===== config.mk =====
export PLATFORM = asap7
export DESIGN_NAME = pll_clk_sequencer
export DESIGN_NICKNAME = d
export VERILOG_FILES = /design/src/rtl/pll_clk_sequencer.sv
export SDC_FILE = /design/constraint.sdc
export NUM_CORES = 1
export LEC_CHECK = 0
export BUFFER_PORTS_ARGS = -buffer_cell BUFx2_ASAP7_75t_R
export CAP_MARGIN = 20
export CELL_PAD_IN_SITES_DETAIL_PLACEMENT = 0
export CELL_PAD_IN_SITES_GLOBAL_PLACEMENT = 1
export CORE_MARGIN = 1
export CORE_UTILIZATION = 44
export CORNER = TC
export DETAILED_ROUTE_END_ITERATION = 7
export PLACE_DENSITY_LB_ADDON = 0.1
export REMOVE_ABC_BUFFERS = 1
export SLEW_MARGIN = 20
export SYNTH_ARGS = -nofsm -noshare
export SYNTH_HDL_FRONTEND = slang
export SYNTH_SLANG_ARGS = --single-unit

===== constraint.sdc =====
# times in ps, capacitances in fF
create_clock -name clk -period 320 [get_ports clk]
set_input_delay 64 -clock clk [delete_from_list [all_inputs] [get_ports clk]]
set_output_delay 64 -clock clk [all_outputs]
set_load 2 [all_outputs]

===== src/rtl/pll_clk_sequencer.sv =====
// rtl/pll_clk_sequencer.sv - PLL power-up and lock supervisor
// Sequences PLL reset/power-down, qualifies lock with timeout and retry, then releases the counters.
module pll_clk_sequencer #(
  parameter int RST_CYCLES   = 16,
  parameter int LOCK_TIMEOUT = 100000,
  parameter int LOCK_STABLE  = 256,
  parameter int RETRY_MAX    = 3
) (
  input  logic       clk,
  input  logic       rst,
  input  logic       pwrdwn_req_i,
  input  logic       locked_i,
  output logic       pll_rst_o,
  output logic       pll_pwrdwn_o,
  output logic       cnt_rst_o,
  output logic       cnt_en_o,
  output logic       ready_o,
  output logic [2:0] state_o,
  output logic [7:0] lock_loss_cnt_o
);

  localparam int MAX_AB  = (RST_CYCLES > LOCK_TIMEOUT) ? RST_CYCLES : LOCK_TIMEOUT;
  localparam int MAX_CNT = (MAX_AB > LOCK_STABLE) ? MAX_AB : LOCK_STABLE;
  localparam int TW      = (MAX_CNT > 1) ? $clog2(MAX_CNT) : 1;
  localparam int RW      = $clog2(RETRY_MAX + 1);

  typedef enum logic [2:0] {
    S_PWRDN     = 3'd0,
    S_RESET     = 3'd1,
    S_WAIT_LOCK = 3'd2,
    S_STABLE    = 3'd3,
    S_RUN       = 3'd4,
    S_FAULT     = 3'd5
  } state_t;

  state_t          r_state;
  state_t          w_next;
  logic [TW-1:0]   r_timer;
  logic [RW-1:0]   r_retry;
  logic [RW-1:0]   w_retry_next;
  logic [RW-1:0]   w_retry_inc;
  logic            r_lock_meta;
  logic            r_lock_s;
  logic [7:0]      r_loss_cnt;
  logic            w_loss_inc;
  logic            r_pll_rst;
  logic            r_pll_pwrdwn;
  logic            r_cnt_rst;
  logic            r_cnt_en;
  logic            r_ready;
  logic            w_rst_done;
  logic            w_timeout;
  logic            w_stable_done;

  assign w_rst_done    = (r_timer == TW'(RST_CYCLES - 1));
  assign w_timeout     = (r_timer == TW'(LOCK_TIMEOUT - 1));
  assign w_stable_done = (r_timer == TW'(LOCK_STABLE - 1));
  assign w_retry_inc   = r_retry + RW'(1);

  // Priority: power-down request, then lock status, then timer expiry.
  always_comb begin
    w_next       = r_state;
    w_retry_next = r_retry;
    w_loss_inc   = 1'b0;
    if (pwrdwn_req_i) begin
      w_next = S_PWRDN;
    end else begin
      case (r_state)
        S_PWRDN: begin
          w_next       = S_RESET;
          w_retry_next = '0;
        end
        S_RESET: begin
          if (w_rst_done) w_next = S_WAIT_LOCK;
        end
        S_WAIT_LOCK: begin
          if (r_lock_s) begin
            w_next = S_STABLE;
          end else if (w_timeout) begin
            w_retry_next = w_retry_inc;
            w_next       = (w_retry_inc == RW'(RETRY_MAX)) ? S_FAULT : S_RESET;
          end
        end
        S_STABLE: begin
          if (!r_lock_s) begin
            w_next = S_WAIT_LOCK;
          end else if (w_stable_done) begin
            w_next       = S_RUN;
            w_retry_next = '0;
          end
        end
        S_RUN: begin
          if (!r_lock_s) begin
            w_next     = S_RESET;
            w_loss_inc = 1'b1;
          end
        end
        S_FAULT: w_next = S_FAULT;
        default: w_next = S_RESET;
      endcase
    end
  end

  // Outputs are decoded from the next state so they switch on the same edge as state_o.
  always_ff @(posedge clk or posedge rst) begin
    if (rst) begin
      r_state      <= S_RESET;
      r_timer      <= '0;
      r_retry      <= '0;
      r_lock_meta  <= 1'b0;
      r_lock_s     <= 1'b0;
      r_loss_cnt   <= 8'd0;
      r_pll_rst    <= 1'b1;
      r_pll_pwrdwn <= 1'b0;
      r_cnt_rst    <= 1'b1;
      r_cnt_en     <= 1'b0;
      r_ready      <= 1'b0;
    end else begin
      r_lock_meta <= locked_i;
      r_lock_s    <= r_lock_meta;
      r_state     <= w_next;
      r_retry     <= w_retry_next;
      if (w_next != r_state) begin
        r_timer <= '0;
      end else if (r_state inside {S_RESET, S_WAIT_LOCK, S_STABLE}) begin
        r_timer <= r_timer + TW'(1);
      end
      if (w_loss_inc && (r_loss_cnt != 8'hFF)) begin
        r_loss_cnt <= r_loss_cnt + 8'd1;
      end
      r_pll_rst    <= (w_next == S_PWRDN) || (w_next == S_RESET) || (w_next == S_FAULT);
      r_pll_pwrdwn <= (w_next == S_PWRDN);
      r_cnt_rst    <= (w_next != S_RUN);
      r_cnt_en     <= (w_next == S_RUN);
      r_ready      <= (w_next == S_RUN);
    end
  end

  assign pll_rst_o       = r_pll_rst;
  assign pll_pwrdwn_o    = r_pll_pwrdwn;
  assign cnt_rst_o       = r_cnt_rst;
  assign cnt_en_o        = r_cnt_en;
  assign ready_o         = r_ready;
  assign state_o         = r_state;
  assign lock_loss_cnt_o = r_loss_cnt;

endmodule


---- Word-level counts from Yosys, hierarchy flattened ----
Index checks and enable logic that the tools add are counted.
word-level totals
  flip-flop bits (word level) ............. 36
  bits of input ports ..................... 4
  output and inout bits ................... 16
  logic and storage cells ................. 61
cells by class
  $add $sub $neg .......................... 3
  eq/ne operators ......................... 19
  muxes and demuxes ....................... 19
  bitwise operators ....................... 1
  reductions and logical operators ........ 9
operators with widths
  operator                                        count
  two-way mux 17 bit                              2
  two-way mux 3 bit                               8
  adder 17 x 1 -> 17 bit, second input constant   1
  == test 17 bit, second input constant           1
  == test 17 x 4 -> 1 bit, second input constant  1
  == test 17 x 8 -> 1 bit, second input constant  1
  one-hot mux 3 bit (5 select lines)              1
  == test 3 bit, second input constant            4
  adder 8 x 1 -> 8 bit, second input constant     1
  two-way mux 2 bit                               4
  inequality test 2 bit, second input constant    4
  inequality test 8 bit, second input constant    1
  == test 3 x 1 -> 1 bit, second input constant   2
  == test 3 x 2 -> 1 bit, second input constant   2
  zero test 3 bit                                 2
  one-hot mux 2 bit (3 select lines)              1
  AND reduction 6 bit                             1
  nonzero test 3 bit                              2
  two-way mux 1 bit                               3
  inequality test 3 bit                           1
  inequality test 3 bit, second input constant    1
  adder 2 x 1 -> 2 bit, second input constant     1
  == test 2 bit, second input constant            1
  logical OR 1 bit                                2
  other kinds (3)                                 3

---- Longest topological paths before layout ----
Gate-level depths: netlist (run 1).
  depth after elaboration ................. 10
  gate-level depth with buffers ........... 11
  mapped depth without buffers ............ 7

---- Worst setup path after synthesis (run 1) ----
OpenSTA, ideal clock, no wires.
  kind .................................... reg2reg
  start point ............................. register r_timer[2]
  end point ............................... register r_timer[16]
  setup time .............................. 18.5 ps
  arrival ................................. 343.8 ps
  data required time ...................... 301.5 ps
  slack ................................... -42.3 ps
  stages on the path, launching flop included .. 9
  path buffers ............................ 1
  period minus slack after synthesis ...... 362.3 ps
  cells stage by stage .................... DFFASRHQNx1 > OR4x1 > OR5x1 > OR2x2 > BUFx3 > OR3x1 > OR3x1 > XOR2x2 > AND2x4
between the ends
  word-level cells in the longest chain between the ends .. 7
  elaborated cells between the ends (all ways) .. 15
  classes of those cells .................. 1 x add/sub; 4 x eq/ne; 9 x mux; 1 x reduce/logical
RTL lines
  item                                                              line    RTL
  start, declared                                                   38      logic [TW-1:0] r_timer;
  start signal, assigned                                            126     r_timer <= r_timer + TW'(1);
  == test 17 x 8 -> 1 bit / == test 17 bit (equally long branches)  57, 56
  two-way mux 3 bit (on tied branches)                              87, 79
  two-way mux 3 bit (on tied branches)                              85, 77
  one-hot mux 3 bit (5 select lines)                                68      case (r_state)
  two-way mux 3 bit                                                 65      if (pwrdwn_req_i) begin
  inequality test 3 bit                                             123     if (w_next != r_state) begin
  two-way mux 17 bit / nonzero test 2 bit (equally long branches)   -
Parallel ways exist; a longest one is shown, timed or not. The select of a mux whose other input is x is not followed.
A chain may end at the register's enable or synchronous reset.

---- Worst setup path in the final report (run 1) ----
  start point ............................. register r_timer[1]
  end point ............................... register r_timer[16]
Same word-level chain as after synthesis.

==> summary.txt, run 1 <==
Routing
  – Routed WL per cell: about 1.4 µm
  – Drt pass-1 iters: 3
  – ANT nets after route: 0
  – DR DRC count: 0
  – Starting DRC count in detailed routing: 62
  – Vias post-DR: 2074
  – Routed WL: around 500 µm
  – Vias per std cell: 5.810

Finish
  – FILL cells: ~380
  – Number of diodes: 0
  – Final Net Count: 300
  – Final std cell area, no fill: 38.65 µm²
  – Fraction of layout cells with a size suffix above 1: 40.74%
  – Final Util: between 50% and 60%
  – Synth-to-layout area growth: 30.14%

STA
  – Post-route setup slack: -21.84 ps
  – WHS: just under 9 ps
  – Fmax: ~2900 MHz
  – RSZ-0062 raised after global routing: true
  – Worst-margin pin slew: about 66 ps
  – Hold Vio Cnt, Final: 0
  – Slew margin rel.: about four fifths
  – Slew Limit Fails: 0
  – Final Setup Violations: 17
  – Final Skew: 4.801 ps
  – Final Cycle Share: 106.8%
  – Final Critical Period: ~340 ps

Job
  – Max-cap viol count: 0

CTS
  – Clock sink total: 36
  – H-tree level count: 2
  – CTS root buffer: BUFx2
  – CTS buffer count: 5
  – CTS tree: done
  – Clock transition at path regs: about 33 ps
  – Deepest clock path buffer count: 2
  – Post-CTS Hold Buffers: 0
  – Skew-Pair Late Insertion Delay: 52 ps

Logic synthesis
  – Sequential element share of the synthesized area: around 46%
  – YS warnings: 1
  – Yosys reg bits: 36
  – Mean Syn Cell Area: 0.1539 µm²
  – Post-synthesis cell count: roughly 190
  – Synth top area cells: DFFASRHQNx1, AND3x1, XNOR2x2, NAND2x1, INVx1
  – Top FF cell, synth: DFFASRHQNx1
  – Area share of the largest cell type after synthesis: a little under half
  – Library cells used by synthesis: 36
  – Post-synth top area cell: DFFASRHQNx1
  – Post-synth ARST share: between 90% and 100%
  – Post-synthesis cell area: 29.70 µm²

Die
  – Initial Utilization: around 45%
  – Die Wd: between 10 and 15 µm
  – Row cnt: 30
  – Die area: between 100 and 150 µm²
  – Top-Level Pins: 20
  – Die Y: about 10 µm
  – Core footprint: around 66 µm²

Place
  – Pre-CTS setup slack: -18.30 ps
  – Port Buffers: 19
  – GP Congestion: 0.5364
  – Cell Area, Placed: ~38 µm²
  – Post-DP HPWL: approximately 400 µm

Status
  – Failing checks: setup timing
  – Outcome: complete, but fails checks

Pwr
  – Power Dens Cells: about 5600 nW/µm²
  – Leakage: about 33 nW
  – VDD IR-drop max: 1.483 mV

Global routing
  – Pin count of the biggest net entering global routing: 21
  – Grt total ovfl: 0
  – Vias in the first global route: 1913
  – GRT Total Usage: around 6.5%
  – First-pass GRT wire length: 858 µm

Worst setup path
  – CP Launch Type: register
  – Arr. time, crit path: around 380 ps
  – Worst-path fanout max: 3
  – WS Path Type: register to register
  – Req. time, crit path: roughly 360 ps
  – Critical Path End Type: register

Min path
  – HP Class: input pin to register
[cell usage in the layout (no fill, tap or decap), types with 2 or more instances in the layout]
cell,Yosys,final
AND2x2,4,4
AND2x4,6,6
AND3x1,14,14
AND3x4,4,4
AND4x1,3,3
AND4x2,2,2
AO21x1,7,7
AOI21x1,5,5
BUFx2,2,26
BUFx3,2,46
BUFx6f,2,3
DFFASRHQNx1,36,36
INVx1,23,23
INVx2,3,3
NAND2x1,12,12
NOR2x1,7,7
NOR3x1,2,2
OA211x2,2,2
OA21x2,3,3
OAI21x1,6,6
OR2x2,6,6
OR3x1,10,9
OR4x1,6,6
OR5x1,4,4
TIEHIx1,1,36
XNOR2x2,7,7
XOR2x2,5,5
[power breakdown]
group / internal [mW] / total [mW] / leakage (nW) / switching [mW]
logic: 0.0192 / 0.0411 / 26.7 / 0.0218
registers: 0.0935 / 0.0994 / 5.73 / 0.00589
clock network: 0.0324 / 0.0747 / 0.716 / 0.0423
total: 0.145 / 0.215 / 33.2 / 0.0700
[cell type report]
type	count	area, µm²	share of cell area, %
Sequential cell	36	13.65	35.31
Tap cell	60	1.750	4.527
Multi-Input combinational cell	123	13.97	36.14
Tie cell	36	1.575	4.074
Inverter	26	1.181	3.055
Clock buffer	8	0.6853	1.773
Timing Repair Buffer	68	5.847	15.13
[cell usage after synthesis, types with 3 or more instances]
library cell  instances
INVx1                23
AOI21x1               5
OR4x1                 6
AND3x4                4
XNOR2x2               7
NAND2x1              12
DFFASRHQNx1          36
AND2x4                6
OR3x1                10
OAI21x1               6
INVx2                 3
AND2x2                4
XOR2x2                5
OR5x1                 4
AO21x1                7
NOR2x1                7
OR2x2                 6
AND4x1                3
OA21x2                3
AND3x1               14
[routing by layer]
| metal | wire length [µm] | track usage [%] |
|---|---|---|
| M5 | 12 | 1.751 |
| M4 | 34 | 1.963 |
| M7 | 0 | 0 |
| M2 | 200 | 14.93 |
| M6 | 0 | 0 |
| M3 | 258 | 13.19 |
[worst max-delay path: stages (launching register included)]
cell         delay (ps)
DFFASRHQNx1          76
OR4x1                46
OR5x1                52
OR2x2                29
OR3x1                33
OR3x1                35
XOR2x2               36
AND2x4               18
[metrics by stage]
step           TNS [ps]  power [mW]  cells
6_report         -320.2      0.2152    357
5_1_grt          -433.7      0.2235    357
4_1_cts          -323.2      0.2167    357
3_5_place_dp     -248.4      0.1414    347
3_3_place_gp     -215.3      0.1411    347
2_1_floorplan    -622.5      0.1286    221
[sequential cells by signal (all words and copies together), names as in the netlist]
name	flops
state_o	3
ready_o	1
r_lock_meta	1
lock_loss_cnt_o	8
pll_rst_o	1
cnt_rst_o	1
r_timer	17
r_lock_s	1
pll_pwrdwn_o	1
r_retry	2
[cells by family (layout without fill, tap and decap cells)]
kind of cell	after synthesis	after routing	share of synthesized area, %
flops	36	36	45.95
compound gates	26	26	9.769
other cells	1	36	0.1473
xor+xnor	13	13	7.069
simple gates	84	84	30.14
buf+inv	33	102	6.922
[final timing paths]
| path | start | endpoint | slack, ps | cells past startpoint |
|---|---|---|---|---|
| max in group asynchronous | rst | state_o[0]$_DFF_PP1_ | 239 | 3 |
| min in group asynchronous | rst | lock_loss_cnt_o[4]$_DFFE_PP0P_ | 32 | 3 |
| max reg2reg | r_timer[1]$_DFFE_PP0P_ | r_timer[16]$_DFFE_PP0P_ | -22 | 7 |
| min reg2reg | r_lock_meta$_DFF_PP0_ | r_lock_s$_DFF_PP0_ | 42 | 1 |
| min | locked_i | r_lock_meta$_DFF_PP0_ | 9 | 1 |
| max | r_timer[1]$_DFFE_PP0P_ | r_timer[16]$_DFFE_PP0P_ | -22 | 7 |
[what timing repair did]
| item | 4_1_cts | 5_1_grt |
|---|---|---|
| endpoints found under the setup margin | 17 | 18 |
| cloned | 1 | 0 |
| pin swaps | 7 | 7 |
| setup buffers | 1 | 0 |
| resized for setup | 3 | 1 |
| hold endpoints to repair | 0 | 0 |
Note: power is estimated with default switching activity, not from simulation.
==> run 2: changes to the inputs <==
--- a/config.mk
+++ b/config.mk
@@ -5,12 +5,13 @@
 export SDC_FILE = /design/constraint.sdc
 export NUM_CORES = 1
 export LEC_CHECK = 0
+export ABC_AREA = 1
 export BUFFER_PORTS_ARGS = -buffer_cell BUFx2_ASAP7_75t_R
 export CAP_MARGIN = 20
 export CELL_PAD_IN_SITES_DETAIL_PLACEMENT = 0
 export CELL_PAD_IN_SITES_GLOBAL_PLACEMENT = 1
 export CORE_MARGIN = 1
-export CORE_UTILIZATION = 44
+export CORE_UTILIZATION = 53
 export CORNER = TC
 export DETAILED_ROUTE_END_ITERATION = 7
 export PLACE_DENSITY_LB_ADDON = 0.1
==> constraint.sdc (replaced) <==
# times in ps, capacitances in fF
create_clock -name clk -period 415 [get_ports clk]
set_input_delay 83 -clock clk [delete_from_list [all_inputs] [get_ports clk]]
set_output_delay 83 -clock clk [all_outputs]
set_load 2 [all_outputs]
==> run 2 against run 1 <==
Compared with the run above:
- the flow now finishes without violations
- critical path depth increased by 4
- flip-flop and latch count unchanged
- clock skew rose by 0.14 ps
- critical endpoint is now r_timer[6]$_DFFE_PP0P_
- highest routed layer unchanged
==> summary.txt, run 2 <==
Min path
  – Hold depth: 1 (unchanged)
  – HP Class: input pin to register (unchanged)
  – Worst hold endpoint: r_lock_meta$_DFF_PP0_ (unchanged)
  – Hold wc startpoint: locked_i (unchanged)

STA
  – Slew margin rel.: 37.98% (was 79.39%)
  – Setup TNS: 0 ps (was -320.2 ps)
  – Final Critical Period: 361.5 ps (was 341.8 ps)
  – Fmax: 2766 MHz (was 2925 MHz)
  – Worst-margin pin slew: 198.5 ps (was 65.96 ps)
  – Slew Limit Fails: 0 (unchanged)
  – Final Skew: 4.941 ps (was 4.801 ps)
  – Final Cycle Share: 87.10% (was 106.8%)
  – Hold Vio Cnt, Final: 0 (unchanged)
  – Final Setup Violations: 0 (was 17)
  – RSZ-0062 raised after global routing: false (was true)

Logic synthesis
  – Yosys reg bits: 36 (unchanged)
  – Most common library cells after synthesis: INVx1, DFFASRHQNx1, NOR2x1, NAND2x1, XOR2x2 (was DFFASRHQNx1, INVx1, AND3x1, NAND2x1, OR3x1)
  – Post-synthesis cell count: 236 (was 193)
  – Sequential element share of the synthesized area: 39.86% (was 45.95%)
  – Post-synth ARST share: 100.0% (unchanged)
  – Post-synthesis cell area: 34.23 µm² (was 29.70 µm²)
  – Count leader, synth: INVx1 (was DFFASRHQNx1)
  – YS warnings: 1 (unchanged)
  – Library cells used by synthesis: 32 (was 36)
  – Post-synth top area cell: DFFASRHQNx1 (unchanged)
  – Synth top area cells: DFFASRHQNx1, XOR2x2, NOR2x1, NOR2x2, NAND2x1 (was DFFASRHQNx1, AND3x1, XNOR2x2, NAND2x1, INVx1)
  – Mean Syn Cell Area: 0.1451 µm² (was 0.1539 µm²)
  – Top FF cell, synth: DFFASRHQNx1 (unchanged)
  – Area share of the largest cell type after synthesis: 39.86% (was 45.95%)

Finish
  – FILL cells: 367 (was 376)
  – Fraction of layout cells with a size suffix above 1: 30.54% (was 40.74%)
  – Commonest cells after routing, fill and taps aside: INVx1, DFFASRHQNx1, TIEHIx1 (was BUFx3, DFFASRHQNx1, TIEHIx1)
  – Final Util: 62.81% (was 58.52%)
  – Synth-to-layout area growth: 14.82% (was 30.14%)
  – Number of diodes: 0 (unchanged)
  – Largest reg by FF count: r_timer (unchanged)
  – Max FFs per register: 17 (unchanged)
  – Most common cell after layout, fill and taps aside: INVx1 (was BUFx3)
  – Final Net Count: 301 (was 300)

Worst setup path
  – Register-to-register setup slack: 54 ps (was -22 ps)
  – Crit-path cells: NAND2x2, NOR2x2, NAND2x1, NOR3x1, AOI21x1, AOI21x1, XOR2x1, NOR2x1, NAND2x2, BUFx6f, NOR2x2 (was OR4x1, OR5x1, OR2x2, OR3x1, OR3x1, XOR2x2, AND2x4)
  – Slowest stage cell, crit path: DFFASRHQNx1 (unchanged)
  – Slowest cell delay on critical path: 95 ps (was 76 ps)
  – Worst-path fanout max: 11 (was 3)
  – FF-to-FF Start: r_timer[11]$_DFFE_PP0P_ (was r_timer[1]$_DFFE_PP0P_)
  – Worst R2R End: r_timer[6]$_DFFE_PP0P_ (was r_timer[16]$_DFFE_PP0P_)
  – Arr. time, crit path: 396 ps (was 377 ps)
  – R2R depth: 11 (was 7)
  – Req. time, crit path: 449 ps (was 355 ps)
  – WS Path Type: register to register (unchanged)
  – CP Launch Type: register (unchanged)
  – Critical Path End Type: register (unchanged)

Die
  – Die area: 100.7 µm² (was 104.3 µm²)
  – Initial Utilization: 54.71% (was 44.97%)
  – Die Wd: 10.04 µm (was 10.22 µm)
  – Row cnt: 29 (was 30)
  – Die Y: 10.04 µm (was 10.22 µm)
  – Core footprint: 62.58 µm² (was 66.05 µm²)
  – Top-Level Pins: 20 (unchanged)

Global routing
  – Pin count of the biggest net entering global routing: 23 (was 21)
  – Grt total ovfl: 0 (unchanged)
  – First-pass GRT wire length: 843 µm (was 858 µm)
  – Vias in the first global route: 1911 (was 1913)
  – GRT Total Usage: 6.540% (was 6.524%)

Status
  – Outcome: finished, final reports clean (was complete, but fails checks)

Place
  – Port Buffers: 19 (unchanged)
  – Post-DP HPWL: 393.9 µm (was 403.9 µm)
  – GP Congestion: 0.5214 (was 0.5364)

Pwr
  – Power Dens Cells: 4080 nW/µm² (was 5566 nW/µm²)
  – Leakage: 28.37 nW (was 33.19 nW)
  – VDD IR-drop max: 1.489 mV (was 1.483 mV)

CTS
  – Clock sink total: 36 (unchanged)
  – CTS tree: done (unchanged)
  – Post-CTS Hold Buffers: 0 (unchanged)
  – CTS root buffer: BUFx2 (unchanged)
  – H-tree level count: 2 (unchanged)
  – CTS resizes: 0 (was 3)
  – Deepest clock path buffer count: 2 (unchanged)
  – Number of post-CTS setup repair buffers: 0 (was 1)
  – Skew-Pair Late Insertion Delay: 52 ps (about the same)
  – CTS buffer count: 5 (unchanged)
  – Clock transition at path regs: 33 ps (about the same)

Routing
  – Starting DRC count in detailed routing: 17 (was 62)
  – DR DRC count: 0 (unchanged)
  – Routed WL per cell: 1.371 µm (was 1.417 µm)
  – Routed WL: 488 µm (was 506 µm)
  – Vias per std cell: 5.593 (was 5.810)
  – ANT nets after route: 0 (unchanged)
  – Vias post-DR: 1991 (was 2074)
  – Drt pass-1 iters: 3 (unchanged)

Job
  – Max-cap viol count: 0 (unchanged)
[run 2: cell types whose count changed in the layout (fill, tap and decap cells not counted), sizes merged, moves of 7 or more]
cell	previous run	this run
NAND3	1	8
XOR2	5	18
BUF	76	31
INV	26	43
NAND2	12	25
AND3	18	6
NOR2	7	44
[run 2: cell type report]
cell class                 instances  area [µm²]  area share, %
clock buffer                       8      0.6853          1.743
inverter                          43       1.983          5.045
multi-input combinational        152       17.93          45.62
sequential                        36       13.65          34.72
tap                               58       1.691          4.303
tie                               36       1.575          4.006
timing repair buffer              23       1.793          4.562
[run 2: how the worst max path moves through the flow]
stage	from	end	slack (ps)
2_1_floorplan	r_timer[11]$_DFFE_PP0P_	r_timer[16]$_DFFE_PP0P_	60
3_3_place_gp	r_timer[11]$_DFFE_PP0P_	r_timer[10]$_DFFE_PP0P_	63
3_5_place_dp	state_o[0]$_DFF_PP1_	r_timer[16]$_DFFE_PP0P_	59
4_1_cts	r_timer[11]$_DFFE_PP0P_	r_timer[6]$_DFFE_PP0P_	56
5_1_grt	state_o[0]$_DFF_PP1_	r_timer[16]$_DFFE_PP0P_	38
6_report	r_timer[11]$_DFFE_PP0P_	r_timer[6]$_DFFE_PP0P_	54
[run 2: routing by layer]
metal,vias to the layer above,global-route usage [%],wire (µm)
M5,0,2.298,16
M6,0,0,0
M1,801,-,-
M4,19,2.041,30
M3,68,12.92,242
M7,-,0,0
M2,1103,14.72,199
[run 2: cells by family after synthesis]
| group | share of synthesized area (%) |
|---|---|
| buffers and inverters | 7.624 |
| other | 0.1278 |
| XOR/XNOR | 9.881 |
| AO/OA/AOI/OAI | 8.390 |
| AND/OR/NAND/NOR | 34.11 |
| flip-flops | 39.86 |
[run 2: critical path: cells and delay by family (launching register included)]
kind / cells / cell delay (ps)
AO/OA/AOI/OAI: 2 / 38
flip-flops: 1 / 95
XOR/XNOR: 1 / 29
buffers and inverters: 1 / 29
AND/OR/NAND/NOR: 7 / 143
[run 2: power breakdown]
| group | switching (mW) | internal, mW |
|---|---|---|
| registers | 0.00401 | 0.0692 |
| logic | 0.0190 | 0.0105 |
| clock network | 0.0326 | 0.0250 |
| total | 0.0556 | 0.105 |
[run 2: through the flow]
step                      cells  area [µm²]  hold slack (ps)  total power, mW  setup WS [ps]
after floorplan             267       35.14            46.63          0.09888          59.89
final                       356       39.31            26.40           0.1604          53.52
after global placement      348       38.62            48.49           0.1050          62.93
after CTS                   356       39.31            25.05           0.1619          55.57
after global routing        356       39.31            21.77           0.1665          38.30
after detailed placement    348       38.62            48.98           0.1052          58.88
==> run 3: changes to the inputs <==
--- a/config.mk
+++ b/config.mk
@@ -15,7 +15,6 @@
 export CORNER = TC
 export DETAILED_ROUTE_END_ITERATION = 7
 export PLACE_DENSITY_LB_ADDON = 0.1
-export REMOVE_ABC_BUFFERS = 1
 export SLEW_MARGIN = 20
 export SYNTH_ARGS = -nofsm -noshare
 export SYNTH_HDL_FRONTEND = slang
==> run 3 against run 2 <==
Compared with the run above:
- critical endpoint is now r_timer[4]$_DFFE_PP0P_
- sequential share of layout area rose by 0.065 points
- maximum frequency fell by 3.6%
- global-route usage barely moved
- combinational power barely moved
- critical path depth down 1
- cell area shrank 0.19%
- flip-flop and latch count unchanged
- first-iteration DRC count increased to 2.7 times the previous value
- utilization fell by 0.12 points
- highest routed layer unchanged
- via count down 1.6%
- worst setup slack worse by 14 ps
==> summary.txt, run 3 (same netlist as run 2, synthesis figures left out) <==
CTS
  – CTS resizes: 0 (unchanged)
  – Skew-Pair Late Insertion Delay: 53 ps (was 52 ps)
  – Post-CTS Hold Buffers: 0 (unchanged)
  – Clock transition at path regs: 35 ps (was 33 ps)
  – CTS tree: done (unchanged)
  – CTS buffer count: 5 (unchanged)
  – Deepest clock path buffer count: 2 (unchanged)
  – Number of post-CTS setup repair buffers: 0 (unchanged)
  – CTS root buffer: BUFx2 (unchanged)
  – Clock sink total: 36 (unchanged)
  – H-tree level count: 2 (unchanged)

Worst setup path
  – Arr. time, crit path: 410 ps (was 396 ps)
  – Worst-path fanout max: 7 (was 11)
  – CP Launch Type: register (unchanged)
  – Req. time, crit path: 450 ps (was 449 ps)
  – Critical Path End Type: register (unchanged)
  – WS Path Type: register to register (unchanged)

STA
  – Hold Vio Cnt, Final: 0 (unchanged)
  – Final Skew: 5.526 ps (was 4.941 ps)
  – Worst-margin pin slew: 186.7 ps (was 198.5 ps)
  – Post-route setup slack: 39.99 ps (was 53.52 ps)
  – Slew Limit Fails: 0 (unchanged)
  – Final Critical Period: 375.0 ps (was 361.5 ps)
  – Fmax: 2667 MHz (was 2766 MHz)
  – Slew margin rel.: 41.66% (was 37.98%)
  – RSZ-0062 raised after global routing: false (unchanged)
  – Final Cycle Share: 90.36% (was 87.10%)
  – Final Setup Violations: 0 (unchanged)
  – Setup TNS: 0 ps (unchanged)

Finish
  – FILL cells: 363 (was 367)
  – Final Net Count: 301 (unchanged)
  – Commonest cells after routing, fill and taps aside: INVx1, DFFASRHQNx1, TIEHIx1 (unchanged)
  – Number of diodes: 0 (unchanged)
  – Synth-to-layout area growth: 14.61% (was 14.82%)
  – Max FFs per register: 17 (unchanged)
  – Most common cell after layout, fill and taps aside: INVx1 (unchanged)
  – Area taken by multi-input logic gates: 17.93 µm² (unchanged)
  – Register area: 13.65 µm² (unchanged)
  – Fraction of layout cells with a size suffix above 1: 30.54% (unchanged)
  – Largest reg by FF count: r_timer (unchanged)

Routing
  – ANT nets after route: 0 (unchanged)
  – Routed WL: 496 µm (was 488 µm)
  – Vias per std cell: 5.503 (was 5.593)
  – Vias post-DR: 1959 (was 1991)
  – Drt pass-1 iters: 2 (was 3)
  – Routed WL per cell: 1.393 µm (was 1.371 µm)
  – Starting DRC count in detailed routing: 46 (was 17)
  – DR DRC count: 0 (unchanged)

Place
  – Post-DP HPWL: 396.5 µm (was 393.9 µm)
  – Port Buffers: 19 (unchanged)
  – GP Congestion: 0.5540 (was 0.5214)
  – Pre-CTS setup slack: 42.98 ps (was 58.88 ps)

Die
  – Die Y: 10.04 µm (unchanged)
  – Core footprint: 62.58 µm² (unchanged)
  – Initial Utilization: 54.71% (unchanged)
  – Row cnt: 29 (unchanged)
  – Top-Level Pins: 20 (unchanged)
  – Die Wd: 10.04 µm (unchanged)
  – Die area: 100.7 µm² (unchanged)

Global routing
  – Vias in the first global route: 1883 (was 1911)
  – First-pass GRT wire length: 836 µm (was 843 µm)
  – GRT Total Usage: 6.516% (was 6.540%)
  – Pin count of the biggest net entering global routing: 21 (was 23)
  – Grt total ovfl: 0 (unchanged)

Pwr
  – Power Dens Cells: 3960 nW/µm² (was 4080 nW/µm²)
  – VDD IR-drop max: 1.261 mV (was 1.489 mV)
  – Total power: 155.4 µW (was 160.4 µW)
  – Leakage: 28.26 nW (was 28.37 nW)

Min path
  – HP Class: input pin to register (unchanged)

Job
  – Max-cap viol count: 0 (unchanged)

Status
  – Outcome: finished, final reports clean (unchanged)
[run 3: cell types whose count changed in the layout (fill, tap and decap cells not counted), sizes merged]
| cell | previous run | this run |
|---|---|---|
| BUF | 31 | 30 |
| INV | 43 | 44 |
[run 3: metrics by stage]
step | instances | instance area, µm² | hold WS (ps) | util, %
3_5_place_dp | 348 | 38.62 | 46.95 | 61.72
5_1_grt | 356 | 39.23 | 19.29 | 62.70
6_report | 356 | 39.23 | 23.99 | 62.70
2_1_floorplan | 271 | 35.76 | 46.63 | -
4_1_cts | 356 | 39.23 | 22.95 | 62.70
3_3_place_gp | 348 | 38.62 | 47.23 | 61.72
[run 3: area by class of cell]
type | instances | share of cell area, %
clock buffer | 7 | 1.301
clock inverter | 1 | 0.2601
tie | 36 | 4.013
timing repair buffer | 23 | 4.571
sequential | 36 | 34.78
tap | 58 | 4.311
inverter | 43 | 5.054
multi-input combinational | 152 | 45.71
[run 3: path summary, 6_finish.rpt]
path,cells after the start,end,slack (ps),start
min,1,r_lock_meta$_DFF_PP0_,24,locked_i
max reg2reg,10,r_timer[4]$_DFFE_PP0P_,40,state_o[0]$_DFF_PP1_
max in group asynchronous,3,r_timer[16]$_DFFE_PP0P_,252,rst
min in group asynchronous,2,r_lock_meta$_DFF_PP0_,67,rst
max,10,r_timer[4]$_DFFE_PP0P_,40,state_o[0]$_DFF_PP1_
min reg2reg,1,r_lock_s$_DFF_PP0_,45,r_lock_meta$_DFF_PP0_
[run 3: per-layer routing]
| metal | global-route usage (%) | wire [µm] |
|---|---|---|
| M2 | 15.15 | 214 |
| M3 | 12.41 | 239 |
| M4 | 2.163 | 27 |
| M5 | 2.213 | 15 |
| M6 | 0 | 0 |
| M7 | 0 | 0 |
[run 3: worst max-delay path: stages, from the launching register on]
cell	delay (ps)
DFFASRHQNx1	87
INVx2	25
OAI21x1	41
INVx2	19
AO21x1	28
NAND3x1	21
OAI21x1	18
XOR2x2	40
NAND2x2	20
BUFx3	42
NOR2x2	13
[run 3: power by group]
| group | internal (mW) | total [mW] | switching, mW |
|---|---|---|---|
| clock network | 0.0185 | 0.0529 | 0.0344 |
| registers | 0.0691 | 0.0732 | 0.00404 |
| logic | 0.0102 | 0.0293 | 0.0190 |
| total | 0.0979 | 0.155 | 0.0574 |
